$ cat src/rtl/mem_miss_arbiter.sv
// Arbitrates single-ported main memory between I/D-cache block fills and D-cache write-through stores.
// Optional macro MEM_ARB_ROUND_ROBIN_EN: alternating I/D tie-break instead of fixed I-over-D priority.
module mem_miss_arbiter #(
    parameter int ADDR_W          = 16,
    parameter int DATA_W          = 16,
    parameter int WORDS_PER_BLOCK = 8,
    parameter int MEM_LATENCY     = 4
) (
    input  logic                               clk,
    input  logic                               rst,
    input  logic                               i_miss,
    input  logic [ADDR_W-1:0]                  i_miss_addr,
    input  logic                               d_miss,
    input  logic [ADDR_W-1:0]                  d_miss_addr,
    input  logic                               d_wr_req,
    input  logic [ADDR_W-1:0]                  d_wr_addr,
    input  logic [DATA_W-1:0]                  d_wr_data,
    output logic                               mem_enable,
    output logic                               mem_wr,
    output logic [ADDR_W-1:0]                  mem_addr,
    output logic [DATA_W-1:0]                  mem_data_in,
    input  logic [DATA_W-1:0]                  mem_data_out,
    input  logic                               mem_data_valid,
    output logic [DATA_W-1:0]                  fill_data,
    output logic [$clog2(WORDS_PER_BLOCK)-1:0] fill_word,
    output logic                               i_fill_we,
    output logic                               d_fill_we,
    output logic                               i_fill_done,
    output logic                               d_fill_done,
    output logic                               d_wr_ack,
    output logic                               stall,
    output logic                               busy
);
    localparam int WORD_W  = $clog2(WORDS_PER_BLOCK);
    localparam int CNT_W   = WORD_W + 1;
    localparam int BYTE_SH = $clog2(DATA_W / 8);
    localparam int OFF_W   = WORD_W + BYTE_SH;
    localparam logic [WORD_W-1:0] LAST_WORD  = WORD_W'(WORDS_PER_BLOCK - 1);
    localparam logic [CNT_W-1:0]  ISSUE_END  = CNT_W'(WORDS_PER_BLOCK);
    localparam logic [ADDR_W-1:0] BLOCK_MASK = ~ADDR_W'((1 << OFF_W) - 1);

    typedef enum logic [1:0] {
        IDLE  = 2'd0,
        WRITE = 2'd1,
        FILL  = 2'd2,
        DONE  = 2'd3
    } state_t;

    state_t             state_r;
    logic [CNT_W-1:0]   ic_r;
    logic [WORD_W-1:0]  rc_r;
    logic               owner_d_r;
    logic [ADDR_W-1:0]  base_r;
    logic               grant_i_s;
    logic               grant_d_s;
    logic               tie_s;
    logic [ADDR_W-1:0]  miss_base_s;
    logic               fill_hit_s;

    function automatic logic [ADDR_W-1:0] word_addr(input logic [ADDR_W-1:0] base,
                                                    input logic [WORD_W-1:0] idx);
        word_addr = base + (ADDR_W'(idx) << BYTE_SH);
    endfunction

`ifdef MEM_ARB_ROUND_ROBIN_EN
    logic last_d_r;

    // Remembers which miss won the most recent contested grant; uncontested grants leave it alone.
    always_ff @(posedge clk) begin
        if (!rst) begin
            last_d_r <= 1'b1;
        end else if (state_r == IDLE && !d_wr_req && tie_s) begin
            last_d_r <= grant_d_s;
        end else begin
            last_d_r <= last_d_r;
        end
    end
`endif

    // Miss arbitration; a pending store pre-empts both misses inside the FSM.
    always_comb begin
        grant_i_s = 1'b0;
        grant_d_s = 1'b0;
        tie_s     = i_miss & d_miss;
        if (tie_s) begin
`ifdef MEM_ARB_ROUND_ROBIN_EN
            grant_i_s = last_d_r;
            grant_d_s = ~last_d_r;
`else
            grant_i_s = 1'b1;
`endif
        end else if (i_miss) begin
            grant_i_s = 1'b1;
        end else if (d_miss) begin
            grant_d_s = 1'b1;
        end else begin
            grant_i_s = 1'b0;
            grant_d_s = 1'b0;
        end
    end

    assign miss_base_s = (grant_d_s ? d_miss_addr : i_miss_addr) & BLOCK_MASK;
    assign fill_hit_s  = (state_r == FILL) & mem_data_valid;
    assign fill_data   = mem_data_out;
    assign fill_word   = rc_r;
    assign i_fill_we   = fill_hit_s & ~owner_d_r;
    assign d_fill_we   = fill_hit_s & owner_d_r;
    assign stall       = i_miss | d_miss | (d_wr_req & ~d_wr_ack);

    // Main sequencer; memory-side outputs are registered alongside the state they belong to.
    always_ff @(posedge clk) begin
        if (!rst) begin
            state_r     <= IDLE;
            ic_r        <= '0;
            rc_r        <= '0;
            owner_d_r   <= 1'b0;
            base_r      <= '0;
            mem_enable  <= 1'b0;
            mem_wr      <= 1'b0;
            mem_addr    <= '0;
            mem_data_in <= '0;
            i_fill_done <= 1'b0;
            d_fill_done <= 1'b0;
            d_wr_ack    <= 1'b0;
            busy        <= 1'b0;
        end else begin
            i_fill_done <= 1'b0;
            d_fill_done <= 1'b0;
            d_wr_ack    <= 1'b0;
            case (state_r)
                IDLE: begin
                    if (d_wr_req) begin
                        state_r     <= WRITE;
                        busy        <= 1'b1;
                        mem_enable  <= 1'b1;
                        mem_wr      <= 1'b1;
                        mem_addr    <= d_wr_addr;
                        mem_data_in <= d_wr_data;
                        d_wr_ack    <= 1'b1;
                    end else if (grant_i_s || grant_d_s) begin
                        state_r     <= FILL;
                        busy        <= 1'b1;
                        owner_d_r   <= grant_d_s;
                        base_r      <= miss_base_s;
                        mem_enable  <= 1'b1;
                        mem_wr      <= 1'b0;
                        mem_addr    <= miss_base_s;
                        mem_data_in <= '0;
                        ic_r        <= CNT_W'(1);
                        rc_r        <= '0;
                    end else begin
                        state_r     <= IDLE;
                        busy        <= 1'b0;
                        mem_enable  <= 1'b0;
                        mem_wr      <= 1'b0;
                        mem_addr    <= '0;
                        mem_data_in <= '0;
                    end
                end
                WRITE: begin
                    state_r     <= IDLE;
                    busy        <= 1'b0;
                    mem_enable  <= 1'b0;
                    mem_wr      <= 1'b0;
                    mem_addr    <= '0;
                    mem_data_in <= '0;
                end
                FILL: begin
                    if (ic_r < ISSUE_END) begin
                        mem_enable <= 1'b1;
                        mem_addr   <= word_addr(base_r, ic_r[WORD_W-1:0]);
                        ic_r       <= ic_r + CNT_W'(1);
                    end else begin
                        mem_enable <= 1'b0;
                        mem_addr   <= '0;
                    end
                    if (mem_data_valid) begin
                        rc_r <= rc_r + WORD_W'(1);
                        if (rc_r == LAST_WORD) begin
                            state_r     <= DONE;
                            mem_enable  <= 1'b0;
                            mem_addr    <= '0;
                            i_fill_done <= ~owner_d_r;
                            d_fill_done <= owner_d_r;
                        end else begin
                            state_r <= FILL;
                        end
                    end else begin
                        state_r <= FILL;
                    end
                end
                DONE: begin
                    state_r    <= IDLE;
                    busy       <= 1'b0;
                    mem_enable <= 1'b0;
                    ic_r       <= '0;
                    rc_r       <= '0;
                end
                default: begin
                    state_r    <= IDLE;
                    busy       <= 1'b0;
                    mem_enable <= 1'b0;
                    mem_wr     <= 1'b0;
                end
            endcase
        end
    end

`ifndef SYNTHESIS
    localparam int WD_LIMIT = 4 * MEM_LATENCY;
    localparam int WD_W     = $clog2(WD_LIMIT + 1);
    logic [WD_W-1:0] wd_cnt_r;

    // Simulation watchdog: a fill starved of read data points at a memory-side fault.
    always_ff @(posedge clk) begin
        if (!rst || state_r != FILL || mem_data_valid) begin
            wd_cnt_r <= '0;
        end else begin
            wd_cnt_r <= wd_cnt_r + WD_W'(1);
            if (wd_cnt_r == WD_W'(WD_LIMIT - 1)) begin
                $error("mem_miss_arbiter: no read data for %0d cycles during fill", WD_LIMIT);
            end
        end
    end
`endif
endmodule
$ cat config.mk
export PLATFORM = asap7
export DESIGN_NAME = mem_miss_arbiter
export DESIGN_NICKNAME = d
export VERILOG_FILES = /design/src/rtl/mem_miss_arbiter.sv
export SDC_FILE = /design/constraint.sdc
export NUM_CORES = 1
export LEC_CHECK = 0
export BUFFER_PORTS_ARGS = -buffer_cell BUFx2_ASAP7_75t_R
export CAP_MARGIN = 20
export CORE_ASPECT_RATIO = 2
export CORE_MARGIN = 1
export CORE_UTILIZATION = 30
export CORNER = WC
export DETAILED_ROUTE_END_ITERATION = 6
export PLACE_DENSITY = 0.63
export SKIP_LAST_GASP = 1
export SLEW_MARGIN = 25
export SYNTH_ARGS = -nofsm -noshare
export SYNTH_HDL_FRONTEND = slang
export SYNTH_SLANG_ARGS = --single-unit
$ cat constraint.sdc
# times in ps, capacitances in fF
create_clock -name clk -period 285 [get_ports clk]
set_input_delay 28.5 -clock clk [delete_from_list [all_inputs] [get_ports clk]]
set_output_delay 28.5 -clock clk [all_outputs]
set_load 5 [all_outputs]
Word-level counts from Yosys, hierarchy flattened
Index checks and enable logic that the tools add are counted.

operators by class
  multiply operators = 0
  shifts and indexed selects = 0
  reductions and logical operators = 12
  mux-type cells = 36
  add/sub/neg operators = 3
  bitwise operators = 10
  order comparisons = 1
  eq/ne operators = 8
  div/mod/pow operators = 0

operators with widths
  cell                   number
  $mux W16               7
  $pmux W16 S3           1
  $pmux W16 S2           1
  $add A16 B4 Y16        1
  $mux W1                12
  $mux W4                3
  $pmux W4 S3            1
  $reduce_and A4 Y1      3
  $mux W3                3
  $pmux W3 S3            1
  $mux W2                3
  $ne A2 B2 Y1 const B   3
  $pmux W2 S3            1
  $reduce_bool A3 Y1     2
  $and A1 B1 Y1          5
  $add A4 B1 Y4 const B  1
  $eq A2 B2 Y1 const B   2
  $lt A4 B4 Y1 const B   1
  $pmux W1 S2            2
  $reduce_bool A2 Y1     2
  $add A3 B1 Y3 const B  1
  $eq A3 B3 Y1 const B   1
  $not A1 Y1             3
  $pmux W1 S3            1
  8 further kinds        9

storage, ports and cells
  register bits after elaboration = 60
  output and inout bits = 60
  logic and storage cells = 83
  memory bits (writable) = 0
  bits in latches = 0
  memories kept = 0
  memory bits (read-only) = 0

Longest topological paths before layout
Gate-level depths: netlist of the first run.

  depth after elaboration = 7
  gate-level depth with buffers = 6
  mapped depth without buffers = 4

Least setup slack after synthesis of the first run
OpenSTA, ideal clock, no wires.

  path kind = register to register
  from = reg state_r[0]
  to = reg ic_r[0]
  stages on the path, launching flop included = 7
  required time = 277.1 ps
  clock period less this slack = 329.1 ps
  setup slack = -44.1 ps
  buffers on the path = 2
  arrival = 321.2 ps
  setup time = 7.9 ps
  cells stage by stage = DFFHQNx1 > BUFx12f > AND2x4 > AND3x2 > OR3x1 > OA211x2 > BUFx6f

between the ends
  word-level cells in the longest chain between the ends = 3
  elaborated cells between the ends (all ways) = 9

ends and longest elaborated chain
  what                                              line  source
  start: declaration                                49    state_t state_r;
  start signal: assignment                          113   state_r <= IDLE;
  start signal: assignment                          133   state_r <= WRITE;
  start signal: assignment                          141   state_r <= FILL;
  $eq A2 B2 Y1 or $logic_not A2 Y1 (tied branches)  130   case (state_r)
  $ne A2 B1 Y1 (no line) (tied with other cells)    --
  $reduce_and A4 Y1 (no line)                       --
  end signal: assignment                            172   ic_r <= ic_r + CNT_W'(1);
  end: declaration                                  50    logic [CNT_W-1:0] ic_r;

Parallel ways exist; a longest one is shown, timed or not.
A chain may end at the register's enable or synchronous reset.

Final worst setup path of the first run
  from = reg state_r[0]
  to = out i_fill_we

between the ends
  word-level cells in the longest chain between the ends = 3

ends and longest elaborated chain
  what              line  source
  $eq A2 B2 Y1      103   assign fill_hit_s = (state_r == FILL) & mem_data_valid;
  $and A1 B1 Y1     103
  $and A1 B1 Y1     106   assign i_fill_we = fill_hit_s & ~owner_d_r;
  end: declaration  26    output logic i_fill_we,

No other way between the ends.

==> results of run 1 <==
==> critical path, stage by stage, from the launching register on <==
cell,delay (ps)
DFFHQNx1,87
BUFx3,37
AND2x4,30
AND3x4,43
BUFx6f,30
==> per-layer routing <==
| layer | share of wire, % | up-vias | wire, um | global-route usage [%] |
|---|---|---|---|---|
| M3 | 52 | 213 | 614 | 15.29 |
| M1 | - | 1675 | - | - |
| M5 | 6.5 | 2 | 77 | 3.211 |
| M4 | 7.2 | 95 | 85 | 2.527 |
| M2 | 34 | 2078 | 405 | 11.50 |
| M7 | 0 | - | 0 | 0 |
| M6 | 0 | 0 | 0 | 0.02945 |
==> kinds of logic after synthesis <==
kind of cell | count (synthesis) | share of synthesized area, %
AO/OA/AOI/OAI | 143 | 31.94
XOR/XNOR | 2 | 0.6679
AND/OR/NAND/NOR | 66 | 13.72
buffers and inverters | 126 | 17.24
flip-flops | 60 | 36.43
==> layout make-up <==
type	instances	area (um2)
Fill cell	778	89.81
Clock inverter	3	0.2187
Timing Repair Buffer	222	17.95
Tap cell	130	3.791
Sequential cell	60	17.50
Multi-Input combinational cell	212	22.80
Inverter	62	2.872
Clock buffer	13	1.429
==> state kept, by name (all words and copies together), names as in the netlist, 2 cells and up <==
signal	cells
base_r	12
fill_word	3
ic_r	4
mem_addr	16
mem_data_in	16
state_r	2
==> power groups by stage <==
stage          Clock, mW  Combinational, mW  Sequential (mW)
2_1_floorplan          0              0.109            0.226
3_3_place_gp           0              0.131            0.226
3_5_place_dp           0              0.132            0.226
4_1_cts            0.145              0.151            0.219
5_1_grt            0.151              0.157            0.219
6_report           0.144              0.150            0.218
==> worst max path at each step <==
stage,from,to
after floorplan,state_r[0],ic_r[0]
after global placement,state_r[0],base_r[10]
after detailed placement,state_r[0],base_r[9]
after CTS,state_r[1],i_fill_we
after global routing,state_r[1],i_fill_we
final,state_r[0],i_fill_we
==> per-stage QoR <==
| stage | cells | hold WS, ps | TNS (ps) | setup slack [ps] | util, % |
|---|---|---|---|---|---|
| detailed placement | 605 | 57.10 | -1244 | -31.34 | 37.14 |
| floorplan | 397 | 40.99 | -1125 | -44.08 | - |
| CTS | 700 | 0.4964 | -2738 | -65.74 | 42.47 |
| finish | 702 | 8.011 | -2704 | -63.43 | 42.56 |
| global route | 702 | 3.179 | -3330 | -76.36 | 42.56 |
| global placement | 605 | 57.10 | -1067 | -26.19 | 37.14 |
==> timing repair <==
item,in CTS,in global routing
endpoints found under the hold margin,33,1
gates cloned,2,0
setup endpoints to repair,64,63
hold buffers,66,1
gates resized for setup,36,0
setup buffers,11,2
pin swaps,4,3
==> layout by cell type, fill, tap and decap left out, types with 2 or more instances in the layout <==
master / synthesis / final
XNOR2x2: 2 / 2
NOR2x1: 3 / 3
NOR3x1: 2 / 2
OA21x2: 62 / 62
BUFx4: 0 / 9
INVx2: 1 / 3
BUFx4f: 0 / 2
OR3x1: 4 / 4
BUFx3: 11 / 13
OA211x2: 4 / 4
AND2x2: 5 / 4
INVx1: 59 / 56
AND4x1: 16 / 16
BUFx6f: 4 / 21
AO21x1: 31 / 31
AND3x1: 22 / 22
AO32x1: 18 / 18
NAND2x2: 2 / 3
AOI211x1: 2 / 2
OAI22x1: 12 / 12
AND3x4: 1 / 3
AOI21x1: 13 / 13
AND2x4: 2 / 4
BUFx2: 47 / 188
INVx3: 2 / 5
OR4x1: 2 / 2
DFFHQNx1: 60 / 60
==> summary.md, run 1 <==
| Metric | Value |
|---|---|
| Status | `complete, but fails checks` |
| Failing checks | `setup timing` |
| DR pass1 iterations | `3` |
| Core ar. | `156.4 um2` |
| Type of the tightest min-delay check | `in -> reg` |
| Antenna cells | `0` |
| Final period utilization | `122.3%` |
| Clk Latency, worst-skew pair | `91 ps` |
| Nets | `653` |
| ANT nets after route | `0` |
| Count leader, synth | `OA21x2` |
| Synth area leader | `DFFHQNx1` |
| Clock sinks | `60` |
| Area Overhead vs Synth | `38.58%` |
| Overall power | `0.5133 mW` |
| Clock-pin slew on the worst setup and hold paths | `34 ps` |
| Worst VDD drop | `1.907 mV` |
| Worst Reg2Reg Path Length in Cells | `7` |
| Site row count | `65` |
| Clock H-tree levels | `3` |
| Ys async rst share | `0%` |
| Total gr overflow | `0` |
| CP startpoint kind | `flip-flop` |
| Cell Area, Placed | `58.07 um2` |
| Cell variety after synth | `31` |
| Slew HR | `72.44%` |
| Clock power frac | `28.1%` |
| CTS tree | `done` |
| Worst EP required | `257 ps` |
| All-Layer GR Usage | `6.736%` |
| Tmin final | `348.4 ps` |
| Synth Net Count | `483` |
| Clk_skew | `6.847 ps` |
| FF-to-FF End | `fill_word[2]` |
| First-pass GRT wire length | `1.865 mm` |
| Worst hold start | `i_miss_addr[9]` |
| Initial drt markers | `78` |
| DRC viols | `0` |
| Largest net degree at the start of global routing | `35` |
| Post-synth top cells | `OA21x2 (62), DFFHQNx1 (60), INVx1 (59), BUFx2 (47), AO21x1 (31)` |
| Synthesized cell area | `48.03 um2` |
| Synth top area cells | `DFFHQNx1 (36%), OA21x2 (13%), BUFx2 (7.1%)` |
| Max-slew violation count | `0` |
| Critical path type | `reg -> out` |
| Main synth FF type | `DFFHQNx1` |
| Leakage Power | `871.5 nW` |
| Sequential area share after synthesis | `36.43%` |
| Max FO, Critical Path | `3` |
| Hold endpoint | `base_r[9]` |
| Die ar. | `217.7 um2` |
| I/O Buffers | `105` |
| Top-area cell type share of the netlist area | `36.43%` |
| Gpl congestion | `0.5592` |
| Sw Share | `29.16%` |
| Die height | `19.89 um` |
| Hold Path Depth | `4` |
| Switch Pwr | `0.1497 mW` |
| Max-cap violations | `0` |
| RSZ-0062 raised after global routing | `true` |
| Worst Slack Setup Final | `-63.43 ps` |
| YS warnings | `1` |
| Drt via density | `5.788` |
| Initial Utilization | `30.71%` |
| Post-Syn Instances | `397` |
| Syn_area_per_cell | `0.1210 um2` |
| Internal Power | `0.3627 mW` |
| Clock root buffer master | `BUFx4` |
| CTS buffer count | `9` |
| Via count | `4063` |
| Final instance area | `66.56 um2` |
| Routed length per instance | `1.685 um` |
| #FFs+latches synth | `60` |
| Die W | `10.95 um` |
| Final Hold Fails | `0` |
| CP Capture Type | `output port` |
| Vias in the first global route | `4013` |
| Crit path DAT | `320 ps` |
| Clock Tree Buf Depth | `2` |
| Fmax | `2870 MHz` |
| Fraction of layout cells with a size suffix above 1 | `57.69%` |
| Setup slack, reg-to-reg | `-57 ps` |
| HPWL Detailed | `920.8 um` |
| Slew @ Worst Pin | `88.19 ps` |
| Final wirelength | `1.183 mm` |
| Setup violators final | `62` |
| Logic gate share of total power | `29.3%` |
| Flop pwr share | `42.6%` |
| # IOs | `146` |
| Pwr/cell area | `7712 mW/mm2` |
| Reg2reg start | `state_r[1]` |
No activity file was read; power rests on OpenSTA's default activity.
==> run 2: changes to the inputs <==
--- a/config.mk
+++ b/config.mk
@@ -12,7 +12,8 @@
 export CORE_UTILIZATION = 30
 export CORNER = WC
 export DETAILED_ROUTE_END_ITERATION = 6
-export PLACE_DENSITY = 0.63
+export PLACE_DENSITY = 0.61
+export SETUP_SLACK_MARGIN = 40.0
 export SKIP_LAST_GASP = 1
 export SLEW_MARGIN = 25
 export SYNTH_ARGS = -nofsm -noshare
==> constraint.sdc (replaced) <==
# times in ps, capacitances in fF
create_clock -name clk -period 410 [get_ports clk]
set_input_delay 41 -clock clk [delete_from_list [all_inputs] [get_ports clk]]
set_output_delay 41 -clock clk [all_outputs]
set_load 5 [all_outputs]
==> run 2 against run 1 <==
The run now ends clean. Clock power fell by 6%. Core utilization decreased by 3.3 points. Sequential power decreased by 30%. Final area decreased by 7.7%. First-iteration DRC count fell by 5.1%. Flip-flop and latch count is the same. Critical path depth grew 1. Wire length shrank 4.7%. Register-to-register slack better by 110 ps. Non-clock buffer count fell by 55. Critical endpoint is now ic_r[0]. Largest cell class unchanged.
==> summary.md, run 2 (synthesis results as in run 1) <==
| Metric | Value |
|---|---|
| Worst VDD drop | `1.758 mV` |
| Drt via density | `5.782` |
| DR pass1 iterations | `4` |
| RSZ-0062 raised after global routing | `true` |
| Final Hold Fails | `0` |
| Sw Share | `27.02%` |
| Clock H-tree levels | `3` |
| HPWL Detailed | `857.9 um` |
| Leakage Power | `760.7 nW` |
| Max-slew violation count | `0` |
| Internal Power | `0.2766 mW` |
| Register area | `17.51 um2` |
| Clock power frac | `35.8%` |
| Site row count | `65` |
| ANT nets after route | `0` |
| Flop pwr share | `40.0%` |
| Pre-CTS setup slack | `43.01 ps` |
| I/O Buffers | `105` |
| Initial drt markers | `74` |
| CP peak stage delay | `101 ps` |
| Setup violators final | `0` |
| Area Overhead vs Synth | `27.90%` |
| Max FO, Critical Path | `15` |
| Most common cell after layout, fill and taps aside | `BUFx2` |
| Slew @ Worst Pin | `166.9 ps` |
| CTS tree | `done` |
| Clock sinks | `60` |
| All-Layer GR Usage | `6.188%` |
| Hold Path Depth | `3` |
| Biggest regs | `mem_addr (16), mem_data_in (16), base_r (12)` |
| Clock root buffer master | `BUFx4` |
| Slew HR | `47.86%` |
| Final Util | `39.28%` |
| Final period utilization | `87.59%` |
| Top cell family by delay on the critical path | `simple AND/OR/NAND/NOR gates` |
| Type of the tightest min-delay check | `in -> reg` |
| Via count | `3735` |
| Fraction of layout cells with a size suffix above 1 | `52.71%` |
| Nets | `597` |
| Worst EP required | `501 ps` |
| Logic gate share of total power | `24.2%` |
| Antenna cells | `0` |
| Buf/Inv on CP | `1` |
| FF-to-FF End | `ic_r[0]` |
| Max-cap violations | `0` |
| Clk Latency, worst-skew pair | `91 ps` |
| Number of fill cells | `791` |
| Hold endpoint | `state_r[1]` |
| Routed length per instance | `1.745 um` |
| Worst Slack Setup Final | `50.90 ps` |
| Core ar. | `156.4 um2` |
| DRC viols | `0` |
| Pwr/cell area | `6187 mW/mm2` |
| Overall power | `0.3800 mW` |
| CP Capture Type | `flip-flop` |
| Most frequent cells in the layout | `BUFx2 (158), OA21x2 (62), INVx1 (59), DFFHQNx1 (59), AO21x1 (31)` |
| Vias in the first global route | `3649` |
| Crit path DAT | `450 ps` |
| Slowest-stage cell, CP | `DFFHQNx2` |
| Status | `finished, final reports clean` |
| Final wirelength | `1.127 mm` |
| Switch Pwr | `0.1027 mW` |
| Fmax | `2785 MHz` |
| Die W | `10.95 um` |
| Largest net degree at the start of global routing | `44` |
| Tmin final | `359.1 ps` |
| Multi-input gate area | `22.32 um2` |
| Critical Path Start | `state_r[0]` |
| Initial Utilization | `30.71%` |
| Reg2reg start | `state_r[0]` |
| Sum Neg Setup Slack | `0 ps` |
| Die ar. | `217.7 um2` |
| CP startpoint kind | `flip-flop` |
| Worst Reg2Reg Path Length in Cells | `5` |
| Clock-pin slew on the worst setup and hold paths | `34 ps` |
| Setup slack, reg-to-reg | `51 ps` |
| Die height | `19.89 um` |
| First-pass GRT wire length | `1.691 mm` |
| Total gr overflow | `0` |
| Worst hold start | `rst` |
| CTS buffer count | `9` |
| # IOs | `146` |
| Gpl congestion | `0.5506` |
| CP Cell Sequence | `BUFx2 -> AND2x4 -> AND3x2 -> OR3x1 -> OA211x2` |
| Critical path type | `reg -> reg` |
| Clk_skew | `6.905 ps` |
| Clock Tree Buf Depth | `2` |
-- run 2: repair_timing --
| action | CTS | global route |
|---|---|---|
| hold endpoints to repair | 29 | 14 |
| setup buffers | 3 | 3 |
| pin swaps | 1 | 0 |
| hold buffers | 33 | 14 |
| gates resized for setup | 7 | 5 |
| endpoints found under the setup margin | 15 | 18 |
-- run 2: how the worst max path moves through the flow --
| stage | slack [ps] | endpoint | cells after the start |
|---|---|---|---|
| after floorplan | 81 | ic_r[0] | 6 |
| after global placement | 46 | mem_addr[8] | 4 |
| after detailed placement | 43 | owner_d_r | 4 |
| after CTS | 37 | d_fill_we | 4 |
| after global routing | 38 | mem_addr[7] | 4 |
| final | 51 | ic_r[0] | 5 |
-- run 2: tightest hold or removal path, cell delays in order --
cell and delay (ps):
BUFx2 26, INVx1 26, NOR3x1 26
-- run 2: routing by layer --
metal | up-vias | track usage, % | routed length [um]
M1 | 1562 | - | -
M7 | - | 0 | 0
M3 | 192 | 13.23 | 570
M4 | 97 | 2.124 | 71
M5 | 0 | 3.513 | 86
M2 | 1884 | 11.23 | 399
M6 | 0 | 0 | 0
-- run 2: per-stage QoR --
step           hold slack (ps)  std cells  area (um2)
6_report                 5.462        646       61.43
5_1_grt                  1.333        646       61.43
4_1_cts                 0.6436        629       60.08
3_5_place_dp             77.10        577       54.85
3_3_place_gp             76.32        577       54.85
2_1_floorplan            53.49        397       48.03
-- run 2: power by group through the flow --
stage          clock network (mW)  registers [mW]  logic [mW]
2_1_floorplan                   0           0.157      0.0746
3_3_place_gp                    0           0.158      0.0827
3_5_place_dp                    0           0.158      0.0834
4_1_cts                     0.138           0.152      0.0896
5_1_grt                     0.142           0.152      0.0957
6_report                    0.136           0.152      0.0918
-- run 2: cell type report --
type	instances	share of cell area (%)
multi-input combinational	211	36.34
sequential	60	28.51
timing repair buffer	167	20.60
tap	130	6.171
inverter	62	4.534
clock buffer	14	3.537
clock inverter	2	0.3086
